The PDK used here is ASAP7 with modified .lib files: the timing, capacitance and power values were changed, while the .lef, .gds and wire RC files are unchanged. All results below are for the modified .lib, and differ from what the original PDK gives.

==> config.mk <==
export PLATFORM = asap7
export DESIGN_NAME = unsigned_seq_mul_rs
export DESIGN_NICKNAME = d
export VERILOG_FILES = /design/src/rtl/unsigned_seq_mul_rs.sv
export SDC_FILE = /design/constraint.sdc
export NUM_CORES = 1
export LEC_CHECK = 0
export BUFFER_PORTS_ARGS = -buffer_cell BUFx3_ASAP7_75t_R
export CORE_AREA = 1 1 9.4 9.6
export CORNER = WC
export DETAILED_ROUTE_END_ITERATION = 10
export DIE_AREA = 0 0 10.4 10.6
export MAX_ROUTING_LAYER = M5
export SLEW_MARGIN = 25
export SYNTH_ARGS = -nofsm -noshare
export SYNTH_HDL_FRONTEND = slang
export SYNTH_SLANG_ARGS = --single-unit
export WC_NLDM_LIB_FILES = /design/modified/asap7sc7p5t_AO_RVT_SS_nldm_211120.lib /design/modified/asap7sc7p5t_INVBUF_RVT_SS_nldm_220122.lib /design/modified/asap7sc7p5t_OA_RVT_SS_nldm_211120.lib /design/modified/asap7sc7p5t_SIMPLE_RVT_SS_nldm_211120.lib /design/modified/asap7sc7p5t_SEQ_RVT_SS_nldm_220123.lib
==> constraint.sdc <==
# times in ps, capacitances in fF
create_clock -name clk -period 1650 [get_ports clk]
set_input_delay 412.5 -clock clk [delete_from_list [all_inputs] [get_ports clk]]
set_output_delay 412.5 -clock clk [all_outputs]
set_load 0.5 [all_outputs]
==> src/rtl/unsigned_seq_mul_rs.sv <==
// rtl/unsigned_seq_mul_rs.sv - sequential unsigned right-shift shift-and-add multiplier
//
// Purpose: multiplies two N-bit unsigned operands over N clock cycles, one
// add/shift iteration per rising edge, using an accumulator/multiplier pair
// that shifts right together. A one-cycle load pulse samples the operands and
// (re)starts the computation; done flags the final product.
//
// Ports:
//   clk     - rising-edge clock
//   rst     - asynchronous active-high reset
//   load    - start pulse; a and b are sampled on the edge where load=1
//   a       - multiplicand (unsigned, N bits)
//   b       - multiplier (unsigned, N bits)
//   product - registered {ACC, Q}; equals a*b when done=1
//   done    - high while product holds the final result

module unsigned_seq_mul_rs #(
  parameter int N = 6
) (
  input  logic           clk,
  input  logic           rst,
  input  logic           load,
  input  logic [N-1:0]   a,
  input  logic [N-1:0]   b,
  output logic [2*N-1:0] product,
  output logic           done
);

  localparam int CW = $clog2(N + 1);
  localparam logic [CW-1:0] LAST_CNT = CW'(N - 1);

  logic [N-1:0]  r_m;
  logic [N-1:0]  r_acc;
  logic          r_c;
  logic [N-1:0]  r_q;
  logic [CW-1:0] r_cnt;
  logic          r_busy;
  logic          r_done;

  // Carry-extended partial sum {C, ACC}; the multiplicand is added only when
  // the current multiplier LSB is set.
  logic [N:0]    w_sum;

  always_comb begin
    w_sum = {1'b0, r_acc} + {1'b0, (r_q[0] ? r_m : {N{1'b0}})};
  end

  always_ff @(posedge clk or posedge rst) begin
    if (rst) begin
      r_m    <= '0;
      r_acc  <= '0;
      r_c    <= 1'b0;
      r_q    <= '0;
      r_cnt  <= '0;
      r_busy <= 1'b0;
      r_done <= 1'b0;
    end else if (load) begin
      // Load wins over an in-flight iteration, so a new pulse aborts and restarts.
      r_m    <= a;
      r_q    <= b;
      r_acc  <= '0;
      r_c    <= 1'b0;
      r_cnt  <= '0;
      r_busy <= 1'b1;
      r_done <= 1'b0;
    end else if (r_busy) begin
      // Shift {C, sum, Q} right by one: the sum's LSB drops into Q's MSB and
      // the carry position refills with zero.
      r_c   <= 1'b0;
      r_acc <= w_sum[N:1];
      r_q   <= {w_sum[0], r_q[N-1:1]};
      r_cnt <= r_cnt + 1'b1;
      if (r_cnt == LAST_CNT) begin
        r_busy <= 1'b0;
        r_done <= 1'b1;
      end
    end
  end

  assign product = {r_acc, r_q};
  assign done    = r_done;

endmodule

==> asap7_excerpts/config.mk <==
# From asap7/config.mk (excerpt)
# The design's config.mk overrides what is set with ?=.
export DONT_USE_CELLS          = *x1p*_ASAP7* *xp*_ASAP7*
export DONT_USE_CELLS          += SDF* ICG*
export IO_PLACER_H             ?= M4
export IO_PLACER_V             ?= M5
export PLACE_DENSITY ?= 0.60
export MIN_ROUTING_LAYER       ?= M2
export MIN_CLK_ROUTING_LAYER   ?= M4
export MAX_ROUTING_LAYER       ?= M7
==> asap7_excerpts/tech.lef <==
# From asap7/lef/asap7_tech_1x_201209.lef (excerpt)
LAYER M1
  TYPE ROUTING ;
  DIRECTION VERTICAL ;
  PITCH 0.036 ;
  WIDTH 0.018 ;
END M1
LAYER M2
  TYPE ROUTING ;
  DIRECTION HORIZONTAL ;
  WIDTH 0.018 ;
  PITCH 0.045 0.036 ;
END M2
LAYER M3
  TYPE ROUTING ;
  DIRECTION VERTICAL ;
  PITCH 0.036 ;
  WIDTH 0.018 ;
END M3
LAYER M4
  TYPE ROUTING ;
  DIRECTION HORIZONTAL ;
  PITCH 0.048 ;
  WIDTH 0.024 ;
END M4
LAYER M5
  TYPE ROUTING ;
  DIRECTION VERTICAL ;
  PITCH 0.048 ;
  WIDTH 0.024 ;
END M5
LAYER M6
  TYPE ROUTING ;
  DIRECTION HORIZONTAL ;
  PITCH 0.064 ;
  WIDTH 0.032 ;
END M6
LAYER M7
  TYPE ROUTING ;
  DIRECTION VERTICAL ;
  PITCH 0.064 ;
  WIDTH 0.032 ;
  TYPE ROUTING ;
  DIRECTION VERTICAL ;
END M7
# From asap7/lef/asap7sc7p5t_28_R_1x_220121a.lef (excerpt)
SITE asap7sc7p5t
  CLASS CORE ;
  SIZE 0.054 BY 0.270 ;
END asap7sc7p5t
==> asap7_excerpts/setRC.tcl <==
# From asap7/setRC.tcl (excerpt)
# kohm/um and fF/um, for estimates until the routed wires are extracted.
set_layer_rc -layer M2 -resistance 4.62311E-02 -capacitance 1.84542E-01
set_layer_rc -layer M3 -resistance 3.63251E-02 -capacitance 1.53955E-01
set_layer_rc -layer M4 -resistance 2.03083E-02 -capacitance 1.89434E-01
set_layer_rc -layer M5 -resistance 1.93005E-02 -capacitance 1.71593E-01
set_layer_rc -layer M6 -resistance 1.18619E-02 -capacitance 1.76146E-01
set_layer_rc -layer M7 -resistance 1.25311E-02 -capacitance 1.47030E-01
set_wire_rc -signal -resistance 3.23151E-02 -capacitance 1.73323E-01
set_wire_rc -clock -resistance 5.13971E-02 -capacitance 1.44549E-01
==> asap7_excerpts/modified/cells.lib <==
/* modified .lib: these are not the original PDK's values */
/* Excerpt of the modified library that the flow read. Cells: for some kinds of gate, the type with
   the most total area after synthesis of run 1. Some cells of the worst setup path after layout of
   run 1 are included. Some of that path's arcs have their delay table, with only the index points
   near the path's slews and loads. The other tables are samples, cut to their first index points.
   All files have the units and conditions of the first. Everything else is left out. */
/* /design/modified/asap7sc7p5t_AO_RVT_SS_nldm_211120.lib (modified) */
library (asap7sc7p5t_AO_RVT_SS_nldm_211120) {
  delay_model : table_lookup;
  capacitive_load_unit (1,ff);
  leakage_power_unit : "1pW";
  time_unit : "1ps";
  voltage_unit : "1V";
  nom_voltage : 0.63;
  lu_table_template (delay_template_7x7_x1) {
    variable_1 : input_net_transition;
    variable_2 : total_output_net_capacitance;
  }
  cell (AO21x1_ASAP7_75t_R) {
    area : 0.08748;
    leakage_power () {
      value : 2138.06;
    }
    pin (Y) {
      direction : output;
      function : "(A1 * A2) + (B)";
      max_capacitance : 46.08;
      timing () {
        related_pin : "A1";
        timing_sense : positive_unate;
        timing_type : combinational;
        cell_rise (delay_template_7x7_x1) {
          index_1 ("5, 10, 20");
          index_2 ("0.72, 1.44, 2.88");
          values ( \
            "34.8332, 42.2454, 55.9017", \
            "36.6157, 44.0324, 57.6866", \
            "40.0633, 47.4316, 61.0904" \
          );
        }
      }
    }
    pin (A1) {
      direction : input;
      capacitance : 0.627697;
    }
    pin (A2) {
      direction : input;
      capacitance : 0.644467;
    }
    pin (B) {
      direction : input;
      capacitance : 0.645552;
    }
  }
}
/* /design/modified/asap7sc7p5t_INVBUF_RVT_SS_nldm_220122.lib (modified) */
library (asap7sc7p5t_INVBUF_RVT_SS_nldm_211120) {
  lu_table_template (delay_template_7x7_x1) {
    variable_1 : input_net_transition;
    variable_2 : total_output_net_capacitance;
  }
  cell (BUFx2_ASAP7_75t_R) {
    area : 0.0729;
    leakage_power () {
      value : 2847.71;
    }
    pin (Y) {
      direction : output;
      function : "A";
      max_capacitance : 92.16;
      timing () {
        related_pin : "A";
        timing_sense : positive_unate;
        timing_type : combinational;
        cell_rise (delay_template_7x7_x1) {
          index_1 ("20, 40");
          index_2 ("5.76, 11.52, 23.04");
          values ( \
            "77.1246, 109.272, 172.913", \
            "88.88, 120.883, 184.541" \
          );
        }
      }
    }
    pin (A) {
      direction : input;
      capacitance : 0.562215;
    }
  }
  cell (BUFx3_ASAP7_75t_R) {
    area : 0.08748;
    pin (Y) {
      direction : output;
      function : "A";
      max_capacitance : 92.16;
      timing () {
        related_pin : "A";
        timing_sense : positive_unate;
        timing_type : combinational;
        cell_fall (delay_template_7x7_x1) {
          index_1 ("40, 80, 160");
          index_2 ("1.44, 2.88, 5.76");
          values ( \
            "63.7074, 69.4937, 79.2554", \
            "81.9303, 88.2714, 98.4605", \
            "105.83, 112.699, 123.866" \
          );
        }
      }
    }
    pin (A) {
      direction : input;
      capacitance : 0.652355;
    }
  }
  cell (INVx1_ASAP7_75t_R) {
    area : 0.04374;
    leakage_power () {
      value : 1237.53;
    }
    pin (Y) {
      direction : output;
      function : "!A";
      max_capacitance : 46.08;
      timing () {
        related_pin : "A";
        timing_sense : negative_unate;
        timing_type : combinational;
        cell_fall (delay_template_7x7_x1) {
          index_1 ("160, 320");
          index_2 ("0.72, 1.44");
          values ( \
            "54.089, 72.3852", \
            "72.3977, 98.1748" \
          );
        }
      }
    }
    pin (A) {
      direction : input;
      capacitance : 0.54404;
    }
  }
}
/* /design/modified/asap7sc7p5t_OA_RVT_SS_nldm_211120.lib (modified) */
library (asap7sc7p5t_OA_RVT_SS_nldm_211120) {
  lu_table_template (delay_template_7x7_x1) {
    variable_1 : input_net_transition;
    variable_2 : total_output_net_capacitance;
  }
  power_lut_template (power_template_7x7_x1) {
    variable_1 : input_transition_time;
    variable_2 : total_output_net_capacitance;
  }
  cell (OA21x2_ASAP7_75t_R) {
    area : 0.10206;
    leakage_power () {
      value : 3194.47;
    }
    pin (Y) {
      direction : output;
      function : "(A1 * B) + (A2 * B)";
      max_capacitance : 92.16;
      timing () {
        related_pin : "A1";
        timing_sense : positive_unate;
        timing_type : combinational;
        cell_rise (delay_template_7x7_x1) {
          index_1 ("5, 10");
          index_2 ("1.44, 2.88");
          values ( \
            "32.3111, 38.5195", \
            "33.9494, 40.1663" \
          );
        }
      }
      internal_power () {
        related_pin : "B";
        when : "(!A1 * A2)";
        rise_power (power_template_7x7_x1) {
          index_1 ("5, 10");
          index_2 ("1.44, 2.88, 5.76");
          values ( \
            "0.105994, 0.11065, 0.114988", \
            "0.104511, 0.109003, 0.113416" \
          );
        }
      }
    }
    pin (A1) {
      direction : input;
      capacitance : 0.564306;
    }
    pin (A2) {
      direction : input;
      capacitance : 0.597216;
    }
    pin (B) {
      direction : input;
      capacitance : 0.584769;
    }
  }
}
/* /design/modified/asap7sc7p5t_SIMPLE_RVT_SS_nldm_211120.lib (modified) */
library (asap7sc7p5t_SIMPLE_RVT_SS_nldm_211120) {
  lu_table_template (delay_template_7x7_x1) {
    variable_1 : input_net_transition;
    variable_2 : total_output_net_capacitance;
  }
  power_lut_template (power_template_7x7_x1) {
    variable_1 : input_transition_time;
    variable_2 : total_output_net_capacitance;
  }
  cell (AND2x2_ASAP7_75t_R) {
    area : 0.08748;
    leakage_power () {
      value : 4697.6;
    }
    pin (Y) {
      direction : output;
      function : "(A * B)";
      max_capacitance : 92.16;
      timing () {
        related_pin : "A";
        timing_sense : positive_unate;
        timing_type : combinational;
        cell_rise (delay_template_7x7_x1) {
          index_1 ("5, 10");
          index_2 ("1.44, 2.88");
          values ( \
            "32.0147, 38.434", \
            "33.628, 40.0441" \
          );
        }
      }
    }
    pin (A) {
      direction : input;
      capacitance : 0.416171;
    }
    pin (B) {
      direction : input;
      capacitance : 0.456061;
    }
  }
  cell (FAx1_ASAP7_75t_R) {
    area : 0.20412;
    leakage_power () {
      value : 6437.92;
    }
    pin (CON) {
      direction : output;
      function : "(!A * !B) + (!A * !CI) + (!B * !CI)";
      max_capacitance : 46.08;
      timing () {
        related_pin : "A";
        timing_sense : negative_unate;
        timing_type : combinational;
        cell_rise (delay_template_7x7_x1) {
          index_1 ("5, 10");
          index_2 ("0.72, 1.44");
          values ( \
            "38.0216, 50.1851", \
            "40.2425, 52.4432" \
          );
        }
      }
    }
    pin (SN) {
      direction : output;
      function : "(A * B * !CI) + (A * !B * CI) + (!A * B * CI) + (!A * !B * !CI)";
      max_capacitance : 46.08;
    }
    pin (A) {
      direction : input;
      capacitance : 1.46284;
    }
    pin (B) {
      direction : input;
      capacitance : 1.6006;
    }
    pin (CI) {
      direction : input;
      capacitance : 1.21461;
    }
  }
  cell (NAND2x1_ASAP7_75t_R) {
    area : 0.08748;
    leakage_power () {
      value : 2060.2;
    }
    pin (Y) {
      direction : output;
      function : "(!A) + (!B)";
      max_capacitance : 46.08;
      timing () {
        related_pin : "A";
        timing_sense : negative_unate;
        timing_type : combinational;
        cell_rise (delay_template_7x7_x1) {
          index_1 ("5, 10");
          index_2 ("0.72, 1.44");
          values ( \
            "20.5308, 27.0409", \
            "22.786, 29.3519" \
          );
        }
      }
      internal_power () {
        related_pin : "B";
        rise_power (power_template_7x7_x1) {
          index_1 ("5, 10, 20");
          index_2 ("0.72, 1.44, 2.88");
          values ( \
            "0.174962, 0.180435, 0.184416", \
            "0.167777, 0.174629, 0.179375", \
            "0.162197, 0.165893, 0.172812" \
          );
        }
      }
    }
    pin (A) {
      direction : input;
      capacitance : 1.01739;
    }
    pin (B) {
      direction : input;
      capacitance : 1.01689;
    }
  }
  cell (NOR2x1_ASAP7_75t_R) {
    area : 0.08748;
    leakage_power () {
      value : 1636.56;
    }
    pin (Y) {
      direction : output;
      function : "(!A * !B)";
      max_capacitance : 46.08;
      timing () {
        related_pin : "A";
        timing_sense : negative_unate;
        timing_type : combinational;
        cell_rise (delay_template_7x7_x1) {
          index_1 ("5, 10");
          index_2 ("0.72, 1.44, 2.88");
          values ( \
            "18.1281, 24.1732, 36.1316", \
            "20.2498, 26.3398, 38.3473" \
          );
        }
      }
    }
    pin (A) {
      direction : input;
      capacitance : 0.921401;
    }
    pin (B) {
      direction : input;
      capacitance : 0.936541;
    }
  }
  cell (OR3x1_ASAP7_75t_R) {
    area : 0.08748;
    leakage_power () {
      value : 1418.05;
    }
    pin (Y) {
      direction : output;
      function : "(A) + (B) + (C)";
      max_capacitance : 46.08;
      timing () {
        related_pin : "A";
        timing_sense : positive_unate;
        timing_type : combinational;
        cell_rise (delay_template_7x7_x1) {
          index_1 ("5, 10, 20");
          index_2 ("0.72, 1.44, 2.88");
          values ( \
            "29.0687, 36.4328, 50.5441", \
            "31.704, 39.1043, 53.282", \
            "36.9594, 44.3205, 58.337" \
          );
        }
      }
    }
    pin (A) {
      direction : input;
      capacitance : 0.444835;
    }
    pin (B) {
      direction : input;
      capacitance : 0.413831;
    }
    pin (C) {
      direction : input;
      capacitance : 0.414253;
    }
  }
  cell (TIEHIx1_ASAP7_75t_R) {
    area : 0.04374;
    leakage_power () {
      value : 1.45579;
    }
    pin (H) {
      direction : output;
      function : "1";
    }
  }
  cell (XNOR2x2_ASAP7_75t_R) {
    area : 0.16038;
    leakage_power () {
      value : 6494.32;
    }
    pin (Y) {
      direction : output;
      function : "(A * B) + (!A * !B)";
      max_capacitance : 92.16;
      timing () {
        related_pin : "A";
        timing_sense : positive_unate;
        timing_type : combinational;
        when : "B";
        cell_rise (delay_template_7x7_x1) {
          index_1 ("5, 10, 20");
          index_2 ("1.44, 2.88");
          values ( \
            "43.1827, 51.1521", \
            "44.9748, 52.947", \
            "48.5069, 56.4645" \
          );
        }
      }
    }
    pin (A) {
      direction : input;
      capacitance : 1.05556;
    }
    pin (B) {
      direction : input;
      capacitance : 1.00479;
    }
  }
}
/* /design/modified/asap7sc7p5t_SEQ_RVT_SS_nldm_220123.lib (modified) */
library (asap7sc7p5t_SEQ_RVT_SS_nldm_220123) {
  lu_table_template (delay_template_7x7) {
    variable_1 : input_net_transition;
    variable_2 : total_output_net_capacitance;
  }
  power_lut_template (passive_power_template_7x1) {
    variable_1 : input_transition_time;
  }
  cell (DFFASRHQNx1_ASAP7_75t_R) {
    area : 0.37908;
    leakage_power () {
      value : 6086.67;
    }
    pin (QN) {
      direction : output;
      function : "IQN";
      max_capacitance : 46.08;
      timing () {
        related_pin : "CLK";
        timing_sense : non_unate;
        timing_type : rising_edge;
        cell_rise (delay_template_7x7) {
          index_1 ("40, 80, 160");
          index_2 ("0.72, 1.44");
          values ( \
            "101.101, 110.454", \
            "113.635, 122.988", \
            "131.37, 140.727" \
          );
        }
      }
    }
    pin (CLK) {
      direction : input;
      capacitance : 0.373225;
      internal_power () {
        when : "(!D * !RESETN * !SETN * !QN)";
        rise_power (passive_power_template_7x1) {
          index_1 ("5, 10");
          values ( \
            "0.169814, 0.168557" \
          );
        }
      }
    }
    pin (D) {
      direction : input;
      capacitance : 0.453917;
    }
    pin (RESETN) {
      direction : input;
      capacitance : 0.605461;
    }
    pin (SETN) {
      direction : input;
      capacitance : 0.882713;
    }
    ff (IQN,IQNN) {
      clear : "!SETN";
      clocked_on : "CLK";
      next_state : "!D";
      preset : "!RESETN";
    }
  }
}
The following results are with the modified .lib, not the original.
-- Use of the excerpt's cells after synthesis of run 1
- cells by type (cell ; count ; total area (sq um)):
    DFFASRHQNx1 ; 23 ; 8.719
    NAND2x1 ; 12 ; 1.050
    OA21x2 ; 10 ; 1.021
    AO21x1 ; 11 ; 0.962
    INVx1 ; 19 ; 0.831
    OR3x1 ; 8 ; 0.700
    XNOR2x2 ; 4 ; 0.642
    AND2x2 ; 6 ; 0.525
    BUFx2 ; 6 ; 0.437
    FAx1 ; 1 ; 0.204
    NOR2x1 ; 2 ; 0.175
    BUFx3 ; 1 ; 0.087
    TIEHIx1 ; 1 ; 0.044
    types not in the excerpt (18) ; 40 ; 5.045
    total ; 144 ; 20.441

-- Slew, load and delay along the final worst setup path of run 1
Loads are pin plus wire capacitance. Wire resistance can move a delay away from a plain table lookup.
- path type: reg-to-output
- clock arrival at the launching flip-flop: 124.2 ps
- arcs (cell ; arc ; transitions ; wire delay to the input (ps) ; slew at the input (ps) ; fanout ; output load (fF) ; cell delay (ps) ; output arrival (ps)):
    DFFASRHQNx1 ; CLK to QN ; rise to rise ; 0.0 ; 89.7 ; 1 ; 0.60 ; 114.3 ; 238.5
    BUFx2 ; A to Y ; rise to rise ; 0.0 ; 31.5 ; 19 ; 13.78 ; 126.4 ; 364.9
    INVx1 ; A to Y ; rise to fall ; 2.9 ; 186.9 ; 1 ; 0.69 ; 56.4 ; 424.3
    BUFx3 ; A to Y ; fall to fall ; 0.0 ; 67.3 ; 1 ; 0.60 ; 72.6 ; 496.9
- arrival: 496.9 ps
- required time: 1237.5 ps
- slack: 740.6 ps

The following results are with the modified .lib, not the original.
==> impl_metrics.toml, run 1 <==
[clock_tree]
clk_pin_slew_ps = 90
htreeDepth = 1
clockBufferDepth = 2
cts_setup_buffers = 0
root_buffer = "BUFx2"
postCtsHoldBufs = 0
clock_sinks = 23
clk_latency_ps = 127
cts_resized = 0
tritoncts = "done"
cts_buffers = 3

[drt]
num_vias = 1438
post-route-drc-count = 0
viasPerCell = 5.68
firstDrtPassIters = 2
wl_per_cell_um = 1.51
detail_route.iter0.violations = 41
routed_wl_um = 381
ant_nets = 0

[cells_and_area]
nFillCells = 384
layout-drive-gt1-share_pct = 38.7
final_nets = 208
syn_to_final_growth_pct = 23.6
post-route-util_pct = 36.1
mostFrequentLayoutCell = "BUFx3"
layout_common_cells = "BUFx3, DFFASRHQNx1, TIEHIx1, INVx1, NAND2x1"
antenna_cells = 0

[global_route]
grt_max_degree = 24
overflow = 0
grt_pass1_vias = 1350
grt_pass1_wl_um = 611
track_usage_pct = 5.52

[placement]
gp_congestion = 0.518
port-buffer-count = 27
hpwl_um = 288

[synth]
synth_compound_area_share_pct = 22.9
synth_fa_ha_area_share_pct = 0.999
yosysUniqueCellTypes = 31
synth-main-ff-cell = "DFFASRHQNx1"
yosys.area_share.simple_pct = 18.8
syn_area_per_cell_um2 = 0.142
ys_ff_latch = 23
ys_warn_count = 1
yosysSeqAreaShare_pct = 42.7
synth_area_um2 = 20.4
synthXorXnorAreaFrac_pct = 5.49
synth_comb_area_leader = "compound AO/OA/AOI/OAI gates"
async_flop_share_pct = 100
syn_inst = 144

[run_status]
outcome = "completed"

[sta]
clock_skew_ps = 13.2
fin_setup_tns_ps = 0
fin_crit_ps = 909
tightest_slew_ps = 187
final-hold-violation-count = 0
rsz0062_at_grt = "false"
finalCritPeriodShare_pct = 55.1
setup_viol = 0
slew_headroom_pct = 41.5
max_freq_mhz = 1100
drv_slew = 0

[min_path]
hp-class = "reg2reg"

[worst_setup_path]
cp-end-kind = "output port"
cp_max_fo = 19
required_ps = 1238
crit_type = "reg2out"
crit_arrival_ps = 497
start_kind = "flop"

[floorplanning]
die_h_um = 10.6
coreArea_um2 = 70.1
io_pins = 28
rows = 31
fp.dieArea_um2 = 110
dieWidth_um = 10.4
start_util_pct = 29.2

[power_and_ir_drop]
ir_drop_mv = 0.251
power_density_nw_per_um2 = 1090
p_leak_nw = 365

[job]
cap_viol_max_count = 0
[final cells by class]
| cell class | instances | area (um^2) | area share [%] |
|---|---|---|---|
| Sequential cell | 23 | 8.72 | 34.5 |
| Clock inverter | 1 | 0.0437 | 0.173 |
| Inverter | 19 | 0.875 | 3.46 |
| Tap cell | 62 | 1.81 | 7.16 |
| Timing Repair Buffer | 31 | 2.74 | 10.8 |
| Multi-Input combinational cell | 91 | 9.86 | 39.0 |
| Clock buffer | 3 | 0.219 | 0.866 |
| Tie cell | 23 | 1.01 | 3.98 |
[cell usage after synthesis, types with 2 or more instances]
cell	number	area share, %
AND2x2	6	2.6
AND3x1	3	1.3
AO21x1	11	4.7
AO221x1	3	2.1
AO22x1	3	1.9
BUFx2	6	2.1
BUFx6f	2	1.4
DFFASRHQNx1	23	43
INVx1	19	4.1
NAND2x1	12	5.1
NOR2x1	2	0.86
OA211x2	8	4.6
OA21x2	10	5.0
OAI21x1	3	1.7
OR2x2	3	1.3
OR2x4	2	1.1
OR3x1	8	3.4
OR4x1	2	1.0
XNOR2x2	4	3.1
XOR2x2	3	2.4
[metal layers]
| layer | up-vias | global-route usage, % | routed length (um) |
|---|---|---|---|
| M1 | 553 | - | - |
| M2 | 802 | 10.2 | 166 |
| M7 | - | - | 0 |
| M3 | 66 | 8.36 | 183 |
| M5 | 0 | 1.19 | 13 |
| M6 | 0 | - | 0 |
| M4 | 17 | 0.871 | 18 |
[where the power goes]
| group | internal [mW] | switching [mW] | total [mW] |
|---|---|---|---|
| clock | 0.00170 | 0.00350 | 0.00521 |
| sequential | 0.00929 | 0.00174 | 0.0111 |
| combinational | 0.00650 | 0.00440 | 0.0112 |
| total | 0.0175 | 0.00964 | 0.0275 |
[worst max-delay path, stage by stage, from the launching register on]
cell and delay (ps):
DFFASRHQNx1 114, BUFx2 126, INVx1 56, BUFx3 73
[state kept, by name, indices dropped and copies added, names as in the netlist]
| signal | count |
|---|---|
| r_m | 6 |
| r_busy | 1 |
| r_q | 6 |
| done | 1 |
| r_cnt | 3 |
| r_acc | 6 |
[logic make-up (layout without fill, tap and decap cells)]
| group | Yosys count | count (layout) |
|---|---|---|
| buffers and inverters | 29 | 54 |
| AOI/OAI and AO/OA | 42 | 42 |
| xor gates and xnor gates | 7 | 7 |
| other | 1 | 23 |
| and+or+nand+nor | 41 | 41 |
| DFF | 23 | 23 |
| adders and majority gates | 1 | 1 |
[through the flow]
step,power (mW),instance area (um^2),setup WS (ps),hold WS (ps),cells
final,0.0275,25.3,741,109,253
after global routing,0.0288,25.3,709,114,253
after CTS,0.0277,25.0,736,110,251
after detailed placement,0.0225,24.8,789,110,247
after global placement,0.0225,24.8,795,112,247
after floorplan,0.0198,21.4,828,104,166
[final timing paths]
path | cells past startpoint | from | end | slack (ps)
worst max-delay path | 3 | r_q[0] | product[0] | 741
worst min-delay path | 1 | done | done | 109
worst max register to register | 8 | r_q[0] | r_acc[5] | 842
worst min register to register | 1 | done | done | 109
max in group asynchronous | 4 | rst | r_q[1] | 1154
min in group asynchronous | 2 | rst | r_m[2] | 284
(Power assumes the default switching activity.)
==> run 2, diff against run 1 <==
- clock period: 1650 -> 940 ps (I/O delays scaled with it)
The following results are with the modified .lib, not the original.
==> impl_metrics.toml, run 2 (same netlist as run 1, synthesis figures left out) <==
[clock_tree]
cts_resized = 0
htreeDepth = 1
cts_buffers = 3
clockBufferDepth = 2
postCtsHoldBufs = 0
clock_sinks = 23
clk_pin_slew_ps = 100
cts_setup_buffers = 0
root_buffer = "BUFx2"
tritoncts = "done"
clk_latency_ps = 130

[sta]
fin_setup_tns_ps = 0
setup_viol = 0
drv_slew = 0
setup_ws_ps = 168
max_freq_mhz = 1300
final-hold-violation-count = 0
clock_skew_ps = 13.2
finalCritPeriodShare_pct = 82.1
tightest_slew_ps = 171
worst_hold_slack_ps = 108
rsz0062_at_grt = "false"
fin_crit_ps = 772
slew_headroom_pct = 46.5

[power_and_ir_drop]
power_density_nw_per_um2 = 1960
p_leak_nw = 369
ir_drop_mv = 0.526
power_mw = 0.0498

[cells_and_area]
final_nets = 208
nFillCells = 374
reg_top3 = "r_acc: 6 flops, r_m: 6 flops, r_q: 6 flops"
multi_input_area_um2 = 9.86
syn_to_final_growth_pct = 24.1
layout_common_cells = "BUFx3, DFFASRHQNx1, TIEHIx1, INVx1, NAND2x1"
final_area_um2 = 25.4
antenna_cells = 0
regArea_um2 = 8.72
layout-drive-gt1-share_pct = 39.3
post-route-util_pct = 36.2
final_cells = 253
mostFrequentLayoutCell = "BUFx3"

[run_status]
outcome = "completed"

[worst_setup_path]
critical_path.cell_chain = "BUFx2 -> INVx1 -> BUFx3"
required_ps = 705
cp-end-kind = "output port"
cp_max_fo = 15
slowest_delay_ps = 150
start_kind = "flop"
cpMaxStageDelayCell = "DFFASRHQNx1"
crit_type = "reg2out"
crit_arrival_ps = 537
r2r_setup_slack_ps = 224

[floorplanning]
dieWidth_um = 10.4
coreArea_um2 = 70.1
fp.dieArea_um2 = 110
io_pins = 28
die_h_um = 10.6
start_util_pct = 29.2
rows = 31

[drt]
post-route-drc-count = 0
routed_wl_um = 385
viasPerCell = 5.76
firstDrtPassIters = 4
num_vias = 1458
ant_nets = 0
wl_per_cell_um = 1.52
detail_route.iter0.violations = 18

[placement]
preCtsSetupSlack_ps = 238
place_inst = 247
dpl-instance-area_um2 = 24.8
hpwl_um = 291
gp_congestion = 0.517
port-buffer-count = 27

[global_route]
overflow = 0
grt_pass1_wl_um = 632
track_usage_pct = 5.74
grt_pass1_vias = 1311
grt_max_degree = 24

[min_path]
hp-class = "reg2reg"

[job]
cap_viol_max_count = 0
run 2: cell types whose count changed in the layout (fill, tap and decap cells not counted), sizes merged:
cell / delta
INV: -1
BUF: +1
run 2: power by group:
part           leakage, nW  switching, mW  internal, mW
Sequential            80.8        0.00317        0.0163
Clock                 7.12        0.00645       0.00440
Combinational          281        0.00768        0.0114
Total                  369         0.0173        0.0321
run 2: per-layer routing:
layer  GRT usage [%]  wire length [um]
M2              10.4               160
M3              8.62               187
M4              1.16                25
M5              1.23                12
M6                 -                 0
M7                 -                 0
run 2: layout make-up:
type | instances | area share, %
tap | 62 | 7.13
inverter | 19 | 3.45
tie | 23 | 3.97
multi-input combinational | 91 | 38.9
timing repair buffer | 31 | 10.9
sequential | 23 | 34.4
clock buffer | 4 | 1.32
run 2: path summary, 6_finish.rpt:
path                       startpoint         end  cells after the start
min in group asynchronous         rst    r_cnt[2]                      2
hold / removal                   done        done                      1
setup / recovery               r_q[0]  product[0]                      3
hold reg to reg                  done        done                      1
max in group asynchronous         rst    r_cnt[1]                      2
setup reg to reg               r_m[0]    r_acc[5]                      7
run 2: critical path, delay by kind of cell (launching register included):
kind	cells	cell delay [ps]
DFF	1	150
buffers and inverters	3	256
==> run 3, diff against run 2 <==
- clock period: 940 -> 690 ps (I/O delays scaled with it)
The following results are with the modified .lib, not the original.
==> impl_metrics.toml, run 3 (same netlist as run 1, synthesis figures left out) <==
[run_status]
outcome = "completed"

[sta]
setup_viol = 0
tightest_slew_ps = 168
max_freq_mhz = 1500
fin_crit_ps = 665
slew_headroom_pct = 47.6
drv_slew = 0
finalCritPeriodShare_pct = 96.4
rsz0062_at_grt = "true"
clock_skew_ps = 11.7
final-hold-violation-count = 0

[cells_and_area]
post-route-util_pct = 36.7
multi_input_area_um2 = 9.86
syn_to_final_growth_pct = 25.9
layout-drive-gt1-share_pct = 41.6
final_nets = 214
layout_common_cells = "BUFx3, DFFASRHQNx1, TIEHIx1, INVx1, NAND2x1"
final_cells = 259
mostFrequentLayoutCell = "BUFx3"
nFillCells = 351
antenna_cells = 0
regArea_um2 = 8.72
reg_top3 = "r_acc: 6 flops, r_m: 6 flops, r_q: 6 flops"

[worst_setup_path]
reg2reg_depth = 7
required_ps = 783
cp-end-kind = "flop"
r2r_start = "r_q[0]"
cp_max_fo = 4
rr_endpoint = "r_acc[5]"
start_kind = "flop"
r2r_setup_slack_ps = 25
crit_type = "reg2reg"
crit_arrival_ps = 758

[floorplanning]
fp.dieArea_um2 = 110
rows = 31
dieWidth_um = 10.4
coreArea_um2 = 70.1
io_pins = 28
die_h_um = 10.6
start_util_pct = 29.2

[clock_tree]
clockBufferDepth = 2
clk_latency_ps = 128
clock_sinks = 23
root_buffer = "BUFx2"
tritoncts = "done"
cts_buffers = 3
htreeDepth = 1
clk_pin_slew_ps = 96

[placement]
gp_congestion = 0.562
port-buffer-count = 27
hpwl_um = 295
place_inst = 253

[global_route]
grt_pass1_wl_um = 644
overflow = 0
grt_max_degree = 24
grt_pass1_vias = 1415
track_usage_pct = 5.92

[drt]
firstDrtPassIters = 3
detail_route.iter0.violations = 40
wl_m3_um = 177
highest_layer = "M5"
wl_m2_um = 156
post-route-drc-count = 0
routed_wl_um = 379
routed-wl-m4_um = 23
num_vias = 1433
viasPerCell = 5.53
wl_per_cell_um = 1.46
ant_nets = 0

[min_path]
hp-class = "in2reg"
whs_path_depth = 2
hold-path-endpoint = "r_m[4]"
hold_start = "a[4]"

[job]
cap_viol_max_count = 0

[power_and_ir_drop]
power_density_nw_per_um2 = 2660
ir_drop_mv = 0.635
p_leak_nw = 378
## run 3: changes by cell type in the layout (fill, tap and decap cells not counted)
cell	previous run	this run
BUFx6f	1	0
BUFx3	27	29
BUFx2	5	11
INVx2	1	2
BUFx4f	2	1
INVx1	17	16
## run 3: routing by layer
layer | global-route usage [%] | vias to the layer above
M7 | - | -
M6 | - | 0
M5 | 1.92 | 0
M4 | 1.27 | 23
M3 | 8.99 | 76
M2 | 10.0 | 769
M1 | - | 565
## run 3: how the worst max path moves through the flow
| stage | from | end | slack [ps] | cells after the start |
|---|---|---|---|---|
| 2_1_floorplan | r_q[0] | r_acc[5] | -109 | 10 |
| 3_3_place_gp | r_q[0] | r_acc[5] | 21 | 7 |
| 3_5_place_dp | r_q[0] | r_acc[5] | 11 | 7 |
| 4_1_cts | r_q[0] | product[0] | 1 | 3 |
| 5_1_grt | r_q[0] | r_acc[5] | -4 | 7 |
| 6_report | r_q[0] | r_acc[5] | 25 | 7 |
## run 3: worst max-delay path: stages, from the launching register on
cell and delay [ps]:
DFFASRHQNx1 143, OR3x1 98, FAx1 77, INVx2 54, OR4x2 115, OA21x2 43
AO22x1 64, AOI221x1 36
## run 3: repair_timing
action,4_1_cts,5_1_grt
cloned,0,0
gates resized for setup,0,2
hold endpoints to repair,0,0
pin swaps,1,2
endpoints found under the setup margin,2,3
setup buffers,1,1
hold buffers,0,0
## run 3: cell type report
type | count | area share, %
clock buffers | 4 | 1.30
flip-flops and latches | 23 | 33.9
tie cells | 23 | 3.91
well taps | 62 | 7.03
repair buffers | 37 | 12.1
inverters | 19 | 3.46
multi-input cells | 91 | 38.3
## run 3: power by group
part	total (mW)	switching (mW)	internal, mW
clock network	0.0147	0.00865	0.00600
registers	0.0261	0.00378	0.0222
logic	0.0276	0.0111	0.0162
total	0.0683	0.0235	0.0445
## run 3: through the flow
step           setup TNS [ps]  hold slack (ps)  power, mW  cell area (um^2)  setup WS (ps)
6_report                    0             68.6     0.0683              25.7           24.6
4_1_cts                     0             64.4     0.0690              25.6           1.31
5_1_grt                 -4.08             54.9     0.0719              25.7          -4.08
3_5_place_dp                0              109     0.0540              25.2           10.7
3_3_place_gp                0              109     0.0540              25.2           21.1
2_1_floorplan            -198              104     0.0472              21.5           -109
